--- src/rtl/stack_unwinder.sv ---
// Read-side LIFO controller: pops the stack down to a target occupancy and streams
// each popped entry downstream through a single-entry valid/ready output register.
module stack_unwinder #(
    parameter int unsigned WIDTH = 32,
    parameter int unsigned DEPTH = 32,
    localparam int unsigned CNT_W = $clog2(DEPTH) + 1
) (
    input  logic             clk,
    input  logic             rst_n,
    input  logic             start,
    input  logic [CNT_W-1:0] target_count,
    input  logic             abort,
    output logic             busy,
    output logic             done,
    output logic [CNT_W-1:0] popped_count,
    output logic             stk_pop,
    input  logic [WIDTH-1:0] stk_top_data,
    input  logic [CNT_W-1:0] stk_count,
    input  logic             stk_empty,
    output logic             out_valid,
    output logic [WIDTH-1:0] out_data,
    output logic             out_last,
    input  logic             out_ready
);

    typedef enum logic [1:0] {
        StIdle,
        StUnwind,
        StFin
    } state_e;

    state_e             state_q, state_d;
    logic [CNT_W-1:0]   tgt_q, tgt_d;
    logic [CNT_W-1:0]   popped_q, popped_d;
    logic               valid_q, valid_d;
    logic [WIDTH-1:0]   data_q, data_d;
    logic               last_q, last_d;

    logic               remaining;
    logic               slot_free;
    logic               fetch;
    logic [CNT_W:0]     tgt_plus1;

    // Live occupancy, so the pop on this edge is already reflected next cycle.
    assign remaining = (stk_count > tgt_q) && !stk_empty;
    assign slot_free = !valid_q || out_ready;
    assign fetch     = (state_q == StUnwind) && remaining && slot_free && !abort;
    // One extra bit so a target at the counter maximum cannot wrap to zero.
    assign tgt_plus1 = {1'b0, tgt_q} + {{CNT_W{1'b0}}, 1'b1};

    always_comb begin
        state_d  = state_q;
        tgt_d    = tgt_q;
        popped_d = popped_q;
        valid_d  = valid_q;
        data_d   = data_q;
        last_d   = last_q;
        stk_pop  = 1'b0;

        if (fetch) begin
            stk_pop  = 1'b1;
            valid_d  = 1'b1;
            data_d   = stk_top_data;
            last_d   = ({1'b0, stk_count} == tgt_plus1);
            popped_d = popped_q + CNT_W'(1);
        end else if (valid_q && out_ready) begin
            valid_d = 1'b0;
            last_d  = 1'b0;
        end

        unique case (state_q)
            StIdle: begin
                if (start) begin
                    state_d  = StUnwind;
                    tgt_d    = target_count;
                    popped_d = '0;
                end
            end
            StUnwind: begin
                if (!remaining && slot_free) begin
                    state_d = StFin;
                end
            end
            StFin: begin
                state_d = StIdle;
            end
            default: begin
                state_d = StIdle;
            end
        endcase

        // Abort wins over start and fetch; any buffered entry is dropped.
        if (abort) begin
            state_d  = StIdle;
            tgt_d    = tgt_q;
            popped_d = popped_q;
            valid_d  = 1'b0;
            last_d   = 1'b0;
            data_d   = data_q;
        end
    end

    always_ff @(posedge clk or negedge rst_n) begin
        if (!rst_n) begin
            state_q  <= StIdle;
            tgt_q    <= '0;
            popped_q <= '0;
            valid_q  <= 1'b0;
            data_q   <= '0;
            last_q   <= 1'b0;
        end else begin
            state_q  <= state_d;
            tgt_q    <= tgt_d;
            popped_q <= popped_d;
            valid_q  <= valid_d;
            data_q   <= data_d;
            last_q   <= last_d;
        end
    end

    assign busy         = (state_q != StIdle);
    assign done         = (state_q == StFin);
    assign popped_count = popped_q;
    assign out_valid    = valid_q;
    assign out_data     = data_q;
    assign out_last     = last_q;

endmodule

--- config.mk ---
export PLATFORM = asap7
export DESIGN_NAME = stack_unwinder
export DESIGN_NICKNAME = d
export VERILOG_FILES = /design/src/rtl/stack_unwinder.sv
export SDC_FILE = /design/constraint.sdc
export NUM_CORES = 1
export LEC_CHECK = 0
export BUFFER_PORTS_ARGS = -buffer_cell BUFx2_ASAP7_75t_R
export CELL_PAD_IN_SITES_DETAIL_PLACEMENT = 0
export CELL_PAD_IN_SITES_GLOBAL_PLACEMENT = 1
export CORE_MARGIN = 1
export CORE_UTILIZATION = 40
export CORNER = BC
export DETAILED_ROUTE_END_ITERATION = 6
export PLACE_DENSITY = 0.86
export SETUP_SLACK_MARGIN = 5.0
export SYNTH_ARGS = -nofsm -noshare
export SYNTH_HDL_FRONTEND = slang
export SYNTH_SLANG_ARGS = --single-unit
--- constraint.sdc ---
# times in ps, capacitances in fF
create_clock -name clk -period 580 [get_ports clk]
set_input_delay 58 -clock clk [delete_from_list [all_inputs] [get_ports clk]]
set_output_delay 58 -clock clk [all_outputs]
set_load 1 [all_outputs]
==> results of run 1 <==
==> worst paths after layout <==
check,startpoint,endpoint,slack [ps],cells after the start
setup reg to reg,tgt_q[0]$_DFFE_PN0P_,popped_count[3]$_DFFE_PN0N_,248,6
hold reg to reg,popped_count[4]$_DFFE_PN0N_,popped_count[4]$_DFFE_PN0N_,46,1
max in group asynchronous,rst_n,tgt_q[2]$_DFFE_PN0P_,505,1
setup / recovery,tgt_q[0]$_DFFE_PN0P_,stk_pop,217,5
hold / removal,target_count[1],tgt_q[1]$_DFFE_PN0P_,25,2
min in group asynchronous,rst_n,out_data[5]$_DFFE_PN0P_,40,1
==> synth_stat cells (all sizes together) <==
master | count | area share, %
INV | 51 | 5.9
DFFASRHQN | 48 | 48
OR3 | 36 | 8.3
OA21 | 35 | 9.5
AO21 | 15 | 3.5
BUF | 15 | 4.3
NOR2 | 11 | 2.7
AND2 | 6 | 1.4
XOR2 | 6 | 2.6
OR4 | 5 | 1.4
AND3 | 4 | 0.93
OR2 | 4 | 0.93
AND4 | 3 | 0.85
AO22 | 3 | 1.0
OA211 | 3 | 0.93
OR5 | 3 | 0.93
AOI211 | 2 | 0.93
AOI21 | 2 | 0.62
NAND2 | 2 | 0.46
OA22 | 2 | 0.77
OAI21 | 2 | 0.62
XNOR2 | 2 | 0.85
AND5 | 1 | 0.31
AO31 | 1 | 0.62
AOI221 | 1 | 0.54
NOR3 | 1 | 0.42
OAI22 | 1 | 0.39
TIEHI | 1 | 0.12
==> per-stage QoR <==
stage	area [µm²]	cells	worst slack, ps	total power, mW	hold slack [ps]
after floorplan	39.8	313	340	0.358	41.1
final	47.8	469	217	0.487	24.7
after CTS	47.8	469	213	0.491	23.5
after detailed placement	47.0	461	250	0.425	46.5
after global placement	47.0	461	254	0.423	47.0
after global routing	47.8	469	204	0.506	21.7
==> sequential cells by signal, indices dropped and copies added (netlist names) <==
name / cells
out_data: 32
tgt_q: 6
out_valid: 1
state_q: 2
out_last: 1
popped_count: 6
==> power groups by stage <==
| stage | clock network, mW | registers [mW] | logic (mW) |
|---|---|---|---|
| after floorplan | 0 | 0.205 | 0.154 |
| after global placement | 0 | 0.209 | 0.214 |
| after detailed placement | 0 | 0.210 | 0.215 |
| after CTS | 0.0688 | 0.206 | 0.216 |
| after global routing | 0.0720 | 0.208 | 0.226 |
| final | 0.0674 | 0.205 | 0.214 |
==> cells by family after synthesis <==
kind of cell              count (synthesis)  synth area share (%)
xor gates and xnor gates                  8                  3.48
and+or+nand+nor                          76                  18.6
other                                     1                 0.116
DFF                                      48                  48.2
AOI/OAI and AO/OA                        67                  19.4
buffers and inverters                    66                  10.2
==> per-layer routing <==
layer | global-route usage [%] | vias up | routed length, µm
M7 | 0 | - | 0
M6 | 0 | 0 | 0
M5 | 2.59 | 0 | 51
M4 | 2.85 | 59 | 91
M3 | 14.1 | 190 | 379
M2 | 14.7 | 1533 | 261
M1 | - | 1095 | -
==> layout by cell type, fill, tap and decap left out <==
cell type    instances
AND4x2               1
AOI211x1             2
AOI221x1             1
AND2x2               6
AO31x2               1
OA22x2               2
INVx1               51
INVx4                1
AND3x1               4
DFFASRHQNx1         48
BUFx3                1
BUFx2               97
OA211x2              3
INVx3                1
XNOR2x2              2
XOR2x2               4
AND4x1               2
OR4x1                5
AND5x1               1
NOR2x1              10
TIEHIx1             48
NOR2x2               1
AO22x1               3
OR5x1                3
XOR2x1               2
OAI22x1              1
NOR3x1               1
BUFx12               1
OR2x2                4
OR3x1               36
OAI21x1              2
OA21x2              35
NAND2x1              2
AOI21x1              2
AO21x1              15
==> area by class of cell <==
class | instances | area share, %
clock buffer | 6 | 1.25
sequential | 48 | 38.1
multi-input combinational | 151 | 32.8
timing repair buffer | 93 | 14.2
tap | 70 | 4.27
tie | 48 | 4.39
clock inverter | 2 | 0.336
inverter | 51 | 4.67
==> load_flow_metrics.sql, run 1 <==
INSERT INTO impl_metrics (metric_group, metric, value, unit) VALUES
('setup_path', 'timing.critical_path.required', '522', 'ps'),
('clocking', 'cts_hold_repair.buffers', '0', ''),
('setup_path', 'critical_path.top_delay_family', 'compound AO/OA/AOI/OAI gates', ''),
('synthesis', 'ys_types', '33', ''),
('routing', 'drt-wirelength-per-cell', '1.67', 'µm'),
('clocking', 'cts-buffers-inserted', '5', ''),
('grt', 'grt_first_pass_wirelength', '1.25', 'mm'),
('routing', 'routed_wirelength', '783', 'µm'),
('floorplanning', 'die_outline_height', '11.7', 'µm'),
('synthesis', 'flops_latches_synth', '48', ''),
('flow_run', 'max-cap-violations', '0', ''),
('timing', 'grt_setup_unrepaired', 'no', ''),
('grt', 'grt_pass1_vias', '2774', ''),
('floorplanning', 'ioPinCount', '93', ''),
('final_layout', 'final_core_utilization', '52.3', '%'),
('timing', 'fmax', '2.75', 'GHz'),
('clocking', 'cts_sinks', '48', ''),
('final_layout', 'multiInputGateArea', '15.7', 'µm²'),
('clocking', 'clock_tree.root_cell', 'BUFx2', ''),
('timing', 'actual_transition_at_the_worst_max_transition_pin', '210', 'ps'),
('pwr', 'pwr-share-comb', '44.0', '%'),
('timing', 'timing.final.crit_share', '62.6', '%'),
('pwr', 'p_clk_share', '13.8', '%'),
('setup_path', 'max_stage_delay', '87', 'ps'),
('timing', 'setup_total_negative_slack', '0', 'ps'),
('timing', 'period_minus_slack', '363', 'ps'),
('floorplanning', 'die_outline_area', '137', 'µm²'),
('clocking', 'tritoncts_clock_tree', 'built', ''),
('timing', 'final_report_hold_violation_count', '0', ''),
('synthesis', 'yosysSeqAreaShare', '48.2', '%'),
('grt', 'grt_overflow_total', '0', ''),
('clocking', 'clock_latency', '42', 'ps'),
('setup_path', 'worstPathCellList', 'OA22x2, OA211x2, OAI22x1, NOR2x2, BUFx2', ''),
('final_layout', 'seqCellArea', '18.2', 'µm²'),
('setup_path', 'critical_path_class', 'flip-flop to output port', ''),
('pwr', 'worst_ir_drop_vdd', '2.42', 'mV'),
('placed_design', 'gp_congestion', '0.520', ''),
('synthesis', 'synth.yosys.warnings', '1', ''),
('synthesis', 'syn-mean-instance-area', '0.142', 'µm²'),
('routing', 'drt_first_pass_iters', '2', ''),
('setup_path', 'worstSetupStartpointType', 'flip-flop', ''),
('routing', 'drc_errors', '0', ''),
('pwr', 'swShare', '33.2', '%'),
('setup_path', 'worst_path_max_delay_cell', 'OAI22x1', ''),
('synthesis', 'synth_area', '37.7', 'µm²'),
('timing', 'max-slew-margin-rel', '34.3', '%'),
('timing', 'setup-violations-final', '0', ''),
('clocking', 'clk_pin_slew_worst_paths', '33', 'ps'),
('timing', 'final-max-slew-violation-count', '0', ''),
('grt', 'grt_use_total', '6.99', '%'),
('floorplanning', 'die_width', '11.7', 'µm'),
('clocking', 'postCtsSetupBuffers', '0', ''),
('min_path', 'min-delay-path-class', 'input pin to flip-flop', ''),
('synthesis', 'number_of_standard_cells_after_synthesis', '266', ''),
('floorplanning', 'fp-row-count', '35', ''),
('setup_path', 'crit_path_max_fanout', '39', ''),
('pwr', 'pwr-share-seq', '42.2', '%'),
('timing', 'final.setup_skew', '4.31', 'ps'),
('clocking', 'postCtsResizedCells', '0', ''),
('grt', 'maximum_number_of_pins_on_one_net_before_global_route_repair', '49', ''),
('pwr', 'power.leakage', '21.7', 'nW'),
('status', 'status', 'finished, final reports clean', ''),
('final_layout', 'diodes', '0', ''),
('placed_design', 'hpwl', '586', 'µm'),
('routing', 'dr_total_vias', '2877', ''),
('final_layout', 'drive_above_1_share', '40.1', '%'),
('clocking', 'cts-root-to-sink-buffers', '2', ''),
('final_layout', 'flow.area_growth_from_synthesis', '26.6', '%'),
('clocking', 'ctsHtreeMaxLevel', '2', ''),
('pwr', 'power_density_normalized_to_cell_area', '10200', 'nW/µm²'),
('setup_path', 'critical_path_capture_point_type', 'output port', ''),
('final_layout', 'nNetsFinal', '448', ''),
('pwr', 'internal_power', '325', 'µW'),
('final_layout', 'layout.filler_cells', '523', ''),
('routing', 'drt-vias-per-instance', '6.13', ''),
('floorplanning', 'effective_utilization_at_floorplan', '41.3', '%'),
('routing', 'initialDrtViolationCount', '25', ''),
('routing', 'post_route_antenna_net_violation_count', '0', ''),
('setup_path', 'critPathBufInv', '1', ''),
('floorplanning', 'fp.coreArea', '91.3', 'µm²'),
('setup_path', 'timing.critical_path.arrival', '305', 'ps'),
('pwr', 'net-switching-power', '162', 'µW'),
('placed_design', 'port_buffers', '92', '');
(Power assumes the default switching activity.)
==> run 2, diff against run 1 <==
clock period = 370 ps   (was 580 ps; I/O delays follow)
==> load_flow_metrics.sql, run 2 (synthesis gave the netlist of run 1 again) <==
INSERT INTO impl_metrics (metric_group, metric, value, unit) VALUES
('status', 'status', 'finished, final reports clean', ''),
('pwr', 'swShare', '33.5', '%'),
('timing', 'final_report_hold_violation_count', '0', ''),
('clocking', 'cts_hold_repair.buffers', '0', ''),
('placed_design', 'port_buffers', '92', ''),
('grt', 'maximum_number_of_pins_on_one_net_before_global_route_repair', '49', ''),
('setup_path', 'worstSetupStartpointType', 'flip-flop', ''),
('timing', 'final-max-slew-violation-count', '0', ''),
('clocking', 'clock_latency', '42', 'ps'),
('final_layout', 'mostFrequentLayoutCell', 'BUFx2', ''),
('setup_path', 'timing.critical_path.arrival', '265', 'ps'),
('routing', 'drc_errors', '0', ''),
('clocking', 'cts-buffers-inserted', '5', ''),
('grt', 'grt_overflow_total', '0', ''),
('pwr', 'net-switching-power', '255', 'µW'),
('setup_path', 'worst_path_max_delay_cell', 'DFFASRHQNx1', ''),
('min_path', 'min_to', 'tgt_q[1]$_DFFE_PN0P_', ''),
('pwr', 'pwr-share-seq', '42.3', '%'),
('setup_path', 'worstPathCellList', 'XOR2x1, AND4x2, AO21x1, NOR2x2, BUFx2', ''),
('final_layout', 'nNetsFinal', '449', ''),
('pwr', 'p_total', '761', 'µW'),
('setup_path', 'reg2regPathDepth', '6', ''),
('routing', 'post_route_antenna_net_violation_count', '0', ''),
('min_path', 'hold_start', 'target_count[1]', ''),
('timing', 'setup-violations-final', '0', ''),
('floorplanning', 'fp.coreArea', '91.3', 'µm²'),
('routing', 'dr_total_vias', '2839', ''),
('floorplanning', 'die_width', '11.7', 'µm'),
('clocking', 'clk_pin_slew_worst_paths', '34', 'ps'),
('clocking', 'cts_sinks', '48', ''),
('floorplanning', 'fp-row-count', '35', ''),
('clocking', 'tritoncts_clock_tree', 'built', ''),
('clocking', 'ctsHtreeMaxLevel', '2', ''),
('grt', 'grt_first_pass_wirelength', '1.26', 'mm'),
('timing', 'fmax', '3.31', 'GHz'),
('setup_path', 'timing.rr.end', 'out_last$_DFFE_PN0P_', ''),
('pwr', 'p_clk_share', '13.4', '%'),
('timing', 'timing.hold.ws', '3.12', 'ps'),
('pwr', 'power_density_normalized_to_cell_area', '15900', 'nW/µm²'),
('pwr', 'pwr-share-comb', '44.2', '%'),
('final_layout', 'final_core_utilization', '52.4', '%'),
('clocking', 'cts-root-to-sink-buffers', '2', ''),
('routing', 'wl_m4', '86', 'µm'),
('clocking', 'postCtsSetupBuffers', '0', ''),
('setup_path', 'crit_path_max_fanout', '37', ''),
('setup_path', 'timing.critical_path.required', '333', 'ps'),
('pwr', 'power.leakage', '21.7', 'nW'),
('timing', 'max-slew-margin-rel', '49.5', '%'),
('setup_path', 'max_stage_delay', '70', 'ps'),
('timing', 'grt_setup_unrepaired', 'no', ''),
('pwr', 'worst_ir_drop_vdd', '4.59', 'mV'),
('final_layout', 'flow.area_growth_from_synthesis', '26.7', '%'),
('timing', 'final.setup_skew', '4.42', 'ps'),
('clocking', 'clock_tree.root_cell', 'BUFx2', ''),
('grt', 'grt_pass1_vias', '2734', ''),
('setup_path', 'critical_path_capture_point_type', 'output port', ''),
('final_layout', 'flip_flop_count_of_the_largest_register_all_copies_and_words_added', '32', ''),
('routing', 'drt_first_pass_iters', '4', ''),
('timing', 'timing.final.crit_share', '81.7', '%'),
('placed_design', 'hpwl', '587', 'µm'),
('floorplanning', 'die_outline_height', '11.7', 'µm'),
('min_path', 'number_of_stages_on_the_worst_hold_path', '2', ''),
('routing', 'drt-vias-per-instance', '6.04', ''),
('setup_path', 'regToRegStartpoint', 'tgt_q[0]$_DFFE_PN0P_', ''),
('pwr', 'internal_power', '506', 'µW'),
('placed_design', 'gp_congestion', '0.516', ''),
('flow_run', 'max-cap-violations', '0', ''),
('routing', 'drt-wirelength-per-cell', '1.68', 'µm'),
('floorplanning', 'effective_utilization_at_floorplan', '41.3', '%'),
('final_layout', 'diodes', '0', ''),
('setup_path', 'rrSetupSlack', '119', 'ps'),
('routing', 'wirelength_m2', '284', 'µm'),
('timing', 'period_minus_slack', '302', 'ps'),
('final_layout', 'drive_above_1_share', '40.3', '%'),
('grt', 'grt_use_total', '7.08', '%'),
('routing', 'routed_wirelength', '791', 'µm'),
('routing', 'm3WireLength', '365', 'µm'),
('setup_path', 'critical_path_class', 'flip-flop to output port', ''),
('timing', 'actual_transition_at_the_worst_max_transition_pin', '162', 'ps'),
('floorplanning', 'die_outline_area', '137', 'µm²'),
('min_path', 'min-delay-path-class', 'input pin to flip-flop', ''),
('routing', 'initialDrtViolationCount', '88', ''),
('timing', 'setup_total_negative_slack', '0', 'ps'),
('floorplanning', 'ioPinCount', '93', ''),
('final_layout', 'final_cell_mix', '97 x BUFx2, 51 x INVx1, 48 x DFFASRHQNx1, 48 x TIEHIx1, 36 x OR3x1', ''),
('clocking', 'postCtsResizedCells', '0', '');
[run 2: changes by cell type in the layout (fill, tap and decap cells not counted), sizes merged]
cell and change:
BUF +1
[run 2: power by group through the flow]
| stage | Clock [mW] | Sequential, mW | Combinational (mW) |
|---|---|---|---|
| 6_report | 0.102 | 0.322 | 0.337 |
| 5_1_grt | 0.110 | 0.326 | 0.356 |
| 2_1_floorplan | 0 | 0.321 | 0.241 |
| 3_5_place_dp | 0 | 0.329 | 0.339 |
| 4_1_cts | 0.104 | 0.323 | 0.341 |
| 3_3_place_gp | 0 | 0.327 | 0.339 |
[run 2: per-stage QoR]
stage | setup slack [ps] | cells | instance area [µm²]
finish | 67.8 | 470 | 47.8
global route | 52.3 | 470 | 47.8
CTS | 61.7 | 470 | 47.8
detailed placement | 115 | 462 | 47.1
global placement | 118 | 462 | 47.1
floorplan | 153 | 313 | 39.8
[run 2: layout make-up]
type / count / area [µm²]
clock buffer: 6 / 0.539
clock inverter: 2 / 0.175
fill: 539 / 43.5
inverter: 51 / 2.23
multi-input combinational: 151 / 15.7
sequential: 48 / 18.2
tap: 70 / 2.04
tie: 48 / 2.10
timing repair buffer: 94 / 6.88
[run 2: critical path, delay by kind of cell (launching register included)]
| family | cells | cell delay (ps) |
|---|---|---|
| and+or+nand+nor | 2 | 72 |
| buffers and inverters | 1 | 31 |
| DFF | 1 | 70 |
| xor gates and xnor gates | 1 | 22 |
| AOI/OAI and AO/OA | 1 | 23 |
[run 2: how the worst max path moves through the flow]
stage / from / to / slack, ps / cells after the start
2_1_floorplan: tgt_q[3]$_DFFE_PN0P_ / stk_pop / 153 / 6
3_3_place_gp: tgt_q[0]$_DFFE_PN0P_ / stk_pop / 118 / 5
3_5_place_dp: tgt_q[1]$_DFFE_PN0P_ / stk_pop / 115 / 5
4_1_cts: tgt_q[1]$_DFFE_PN0P_ / stk_pop / 62 / 5
5_1_grt: tgt_q[1]$_DFFE_PN0P_ / stk_pop / 52 / 5
6_report: tgt_q[0]$_DFFE_PN0P_ / stk_pop / 68 / 5
[run 2: layer usage]
layer	up-vias	track usage [%]	share of wire (%)
M1	1096	-	-
M2	1518	15.0	36
M3	163	13.9	46
M4	62	2.94	11
M5	0	2.95	6.8
M6	0	0	0
M7	-	0	0
==> run 3, diff against run 2 <==
CORE_UTILIZATION = 37   (was 40)
PLACE_DENSITY = 0.83   (was 0.86)
clock period = 270 ps   (was 370 ps; I/O delays follow)
==> load_flow_metrics.sql, run 3 (synthesis gave the netlist of run 1 again) <==
INSERT INTO impl_metrics (metric_group, metric, value, unit) VALUES
('grt', 'grt_pass1_vias', '2805', ''),
('clocking', 'clock_latency', '43', 'ps'),
('routing', 'drt-vias-per-instance', '5.93', ''),
('setup_path', 'timing.critical_path.required', '243', 'ps'),
('final_layout', 'post_route_cell_area', '49.3', 'µm²'),
('routing', 'm3WireLength', '385', 'µm'),
('final_layout', 'multiInputGateArea', '15.7', 'µm²'),
('final_layout', 'drive_above_1_share', '42.4', '%'),
('timing', 'setup_total_negative_slack', '0', 'ps'),
('routing', 'wl_m4', '78', 'µm'),
('setup_path', 'crit_path_max_fanout', '6', ''),
('timing', 'actual_transition_at_the_worst_max_transition_pin', '155', 'ps'),
('final_layout', 'final_cell_mix', '103 x BUFx2, 51 x INVx1, 48 x DFFASRHQNx1, 48 x TIEHIx1, 36 x OR3x1', ''),
('final_layout', 'flow.area_growth_from_synthesis', '30.7', '%'),
('pwr', 'p_total', '1.07', 'mW'),
('routing', 'dr_total_vias', '2899', ''),
('clocking', 'tritoncts_clock_tree', 'built', ''),
('status', 'status', 'finished, final reports clean', ''),
('final_layout', 'layout.filler_cells', '562', ''),
('flow_run', 'max-cap-violations', '0', ''),
('setup_path', 'critical_path_class', 'flip-flop to output port', ''),
('floorplanning', 'die_outline_height', '12.1', 'µm'),
('placed_design', 'hpwl', '608', 'µm'),
('timing', 'setup-violations-final', '0', ''),
('routing', 'drc_errors', '0', ''),
('timing', 'timing.final.crit_share', '87.2', '%'),
('clocking', 'postCtsResizedCells', '0', ''),
('clocking', 'cts-buffers-inserted', '5', ''),
('timing', 'period_minus_slack', '236', 'ps'),
('timing', 'grt_setup_unrepaired', 'no', ''),
('grt', 'maximum_number_of_pins_on_one_net_before_global_route_repair', '49', ''),
('placed_design', 'placed_area', '47.6', 'µm²'),
('placed_design', 'gp_congestion', '0.517', ''),
('floorplanning', 'fp.coreArea', '100', 'µm²'),
('final_layout', 'diodes', '0', ''),
('final_layout', 'final_core_utilization', '49.2', '%'),
('pwr', 'power.leakage', '23.0', 'nW'),
('clocking', 'clk_pin_slew_worst_paths', '34', 'ps'),
('timing', 'fmax', '4.25', 'GHz'),
('routing', 'post_route_antenna_net_violation_count', '0', ''),
('placed_design', 'placement.setup.worst_slack', '32.9', 'ps'),
('grt', 'grt_overflow_total', '0', ''),
('routing', 'drt-wirelength-per-cell', '1.66', 'µm'),
('min_path', 'min-delay-path-class', 'input pin to flip-flop', ''),
('placed_design', 'port_buffers', '92', ''),
('final_layout', 'seqCellArea', '18.2', 'µm²'),
('setup_path', 'worstSetupStartpointType', 'flip-flop', ''),
('clocking', 'cts-root-to-sink-buffers', '2', ''),
('timing', 'max-slew-margin-rel', '51.6', '%'),
('clocking', 'clock_tree.root_cell', 'BUFx2', ''),
('final_layout', 'flip_flop_count_of_the_largest_register_all_copies_and_words_added', '32', ''),
('floorplanning', 'die_outline_area', '146', 'µm²'),
('timing', 'final-max-slew-violation-count', '0', ''),
('pwr', 'power_density_normalized_to_cell_area', '21600', 'nW/µm²'),
('timing', 'final.setup_skew', '4.86', 'ps'),
('timing', 'setup_ws', '34.5', 'ps'),
('pwr', 'worst_ir_drop_vdd', '6.12', 'mV'),
('floorplanning', 'ioPinCount', '93', ''),
('routing', 'wirelength_m2', '301', 'µm'),
('floorplanning', 'die_width', '12.1', 'µm'),
('routing', 'routed_wirelength', '810', 'µm'),
('floorplanning', 'effective_utilization_at_floorplan', '37.6', '%'),
('setup_path', 'critical_path_capture_point_type', 'output port', ''),
('clocking', 'ctsHtreeMaxLevel', '2', ''),
('grt', 'grt_use_total', '7.00', '%'),
('final_layout', 'mostFrequentLayoutCell', 'BUFx2', ''),
('floorplanning', 'fp-row-count', '37', ''),
('grt', 'grt_first_pass_wirelength', '1.33', 'mm'),
('routing', 'drt_first_pass_iters', '2', ''),
('setup_path', 'timing.critical_path.arrival', '209', 'ps'),
('timing', 'final_report_hold_violation_count', '0', ''),
('routing', 'initialDrtViolationCount', '77', ''),
('clocking', 'cts_sinks', '48', ''),
('final_layout', 'nNetsFinal', '464', '');
-- run 3: cell types whose count changed in the layout (fill, tap and decap cells not counted) --
cell and delta:
BUFx3 +7, BUFx2 +6, BUFx6f +2, BUFx12 +1, BUFx8 -1, INVx4 +1
INVx5 -1
-- run 3: power breakdown --
group          internal [mW]  leakage (nW)  switching [mW]  total, mW
combinational          0.263          16.9           0.223      0.486
clock                 0.0553         0.560          0.0902      0.146
sequential             0.396          5.50          0.0401      0.436
total                  0.715          23.0           0.353       1.07
-- run 3: worst max-delay path, stage by stage (launching register included) --
cell,delay (ps)
DFFASRHQNx1,62
XOR2x1,22
AND4x2,33
AO21x1,22
NOR2x2,10
BUFx2,16
-- run 3: final timing paths --
| kind | from | end | slack, ps | depth (start not counted) |
|---|---|---|---|---|
| hold / removal | target_count[4] | tgt_q[4]$_DFFE_PN0P_ | 4 | 3 |
| max in group asynchronous | rst_n | out_last$_DFFE_PN0P_ | 227 | 1 |
| setup / recovery | tgt_q[1]$_DFFE_PN0P_ | stk_pop | 34 | 5 |
| min in group asynchronous | rst_n | out_data[1]$_DFFE_PN0P_ | 9 | 1 |
| hold reg to reg | popped_count[4]$_DFFE_PN0N_ | popped_count[4]$_DFFE_PN0N_ | 47 | 1 |
| setup reg to reg | tgt_q[1]$_DFFE_PN0P_ | out_data[10]$_DFFE_PN0P_ | 35 | 6 |
-- run 3: repair_timing --
item,CTS,global route
hold buffers,6,0
endpoints found under the hold margin,6,0
setup endpoints to repair,1,0
setup buffers,6,0
-- run 3: per-stage QoR --
stage,cells,hold WS (ps)
final,489,4.18
after global routing,489,0.336
after CTS,489,2.90
after detailed placement,469,41.8
after global placement,469,41.7
after floorplan,313,10.1
-- run 3: layout make-up --
type,instances,area share (%)
sequential,48,36.9
tie,48,4.26
tap,74,4.37
inverter,51,4.52
timing repair buffer,109,16.7
clock buffer,6,1.21
clock inverter,2,0.325
multi-input combinational,151,31.7
-- run 3: layer usage --
metal / vias to the layer above / share of wire [%] / track usage, %
M2: 1539 / 37 / 15.4
M5: 0 / 5.4 / 2.79
M1: 1124 / - / -
M4: 53 / 9.6 / 2.57
M3: 183 / 48 / 13.7
M7: - / 0 / 0
M6: 0 / 0 / 0
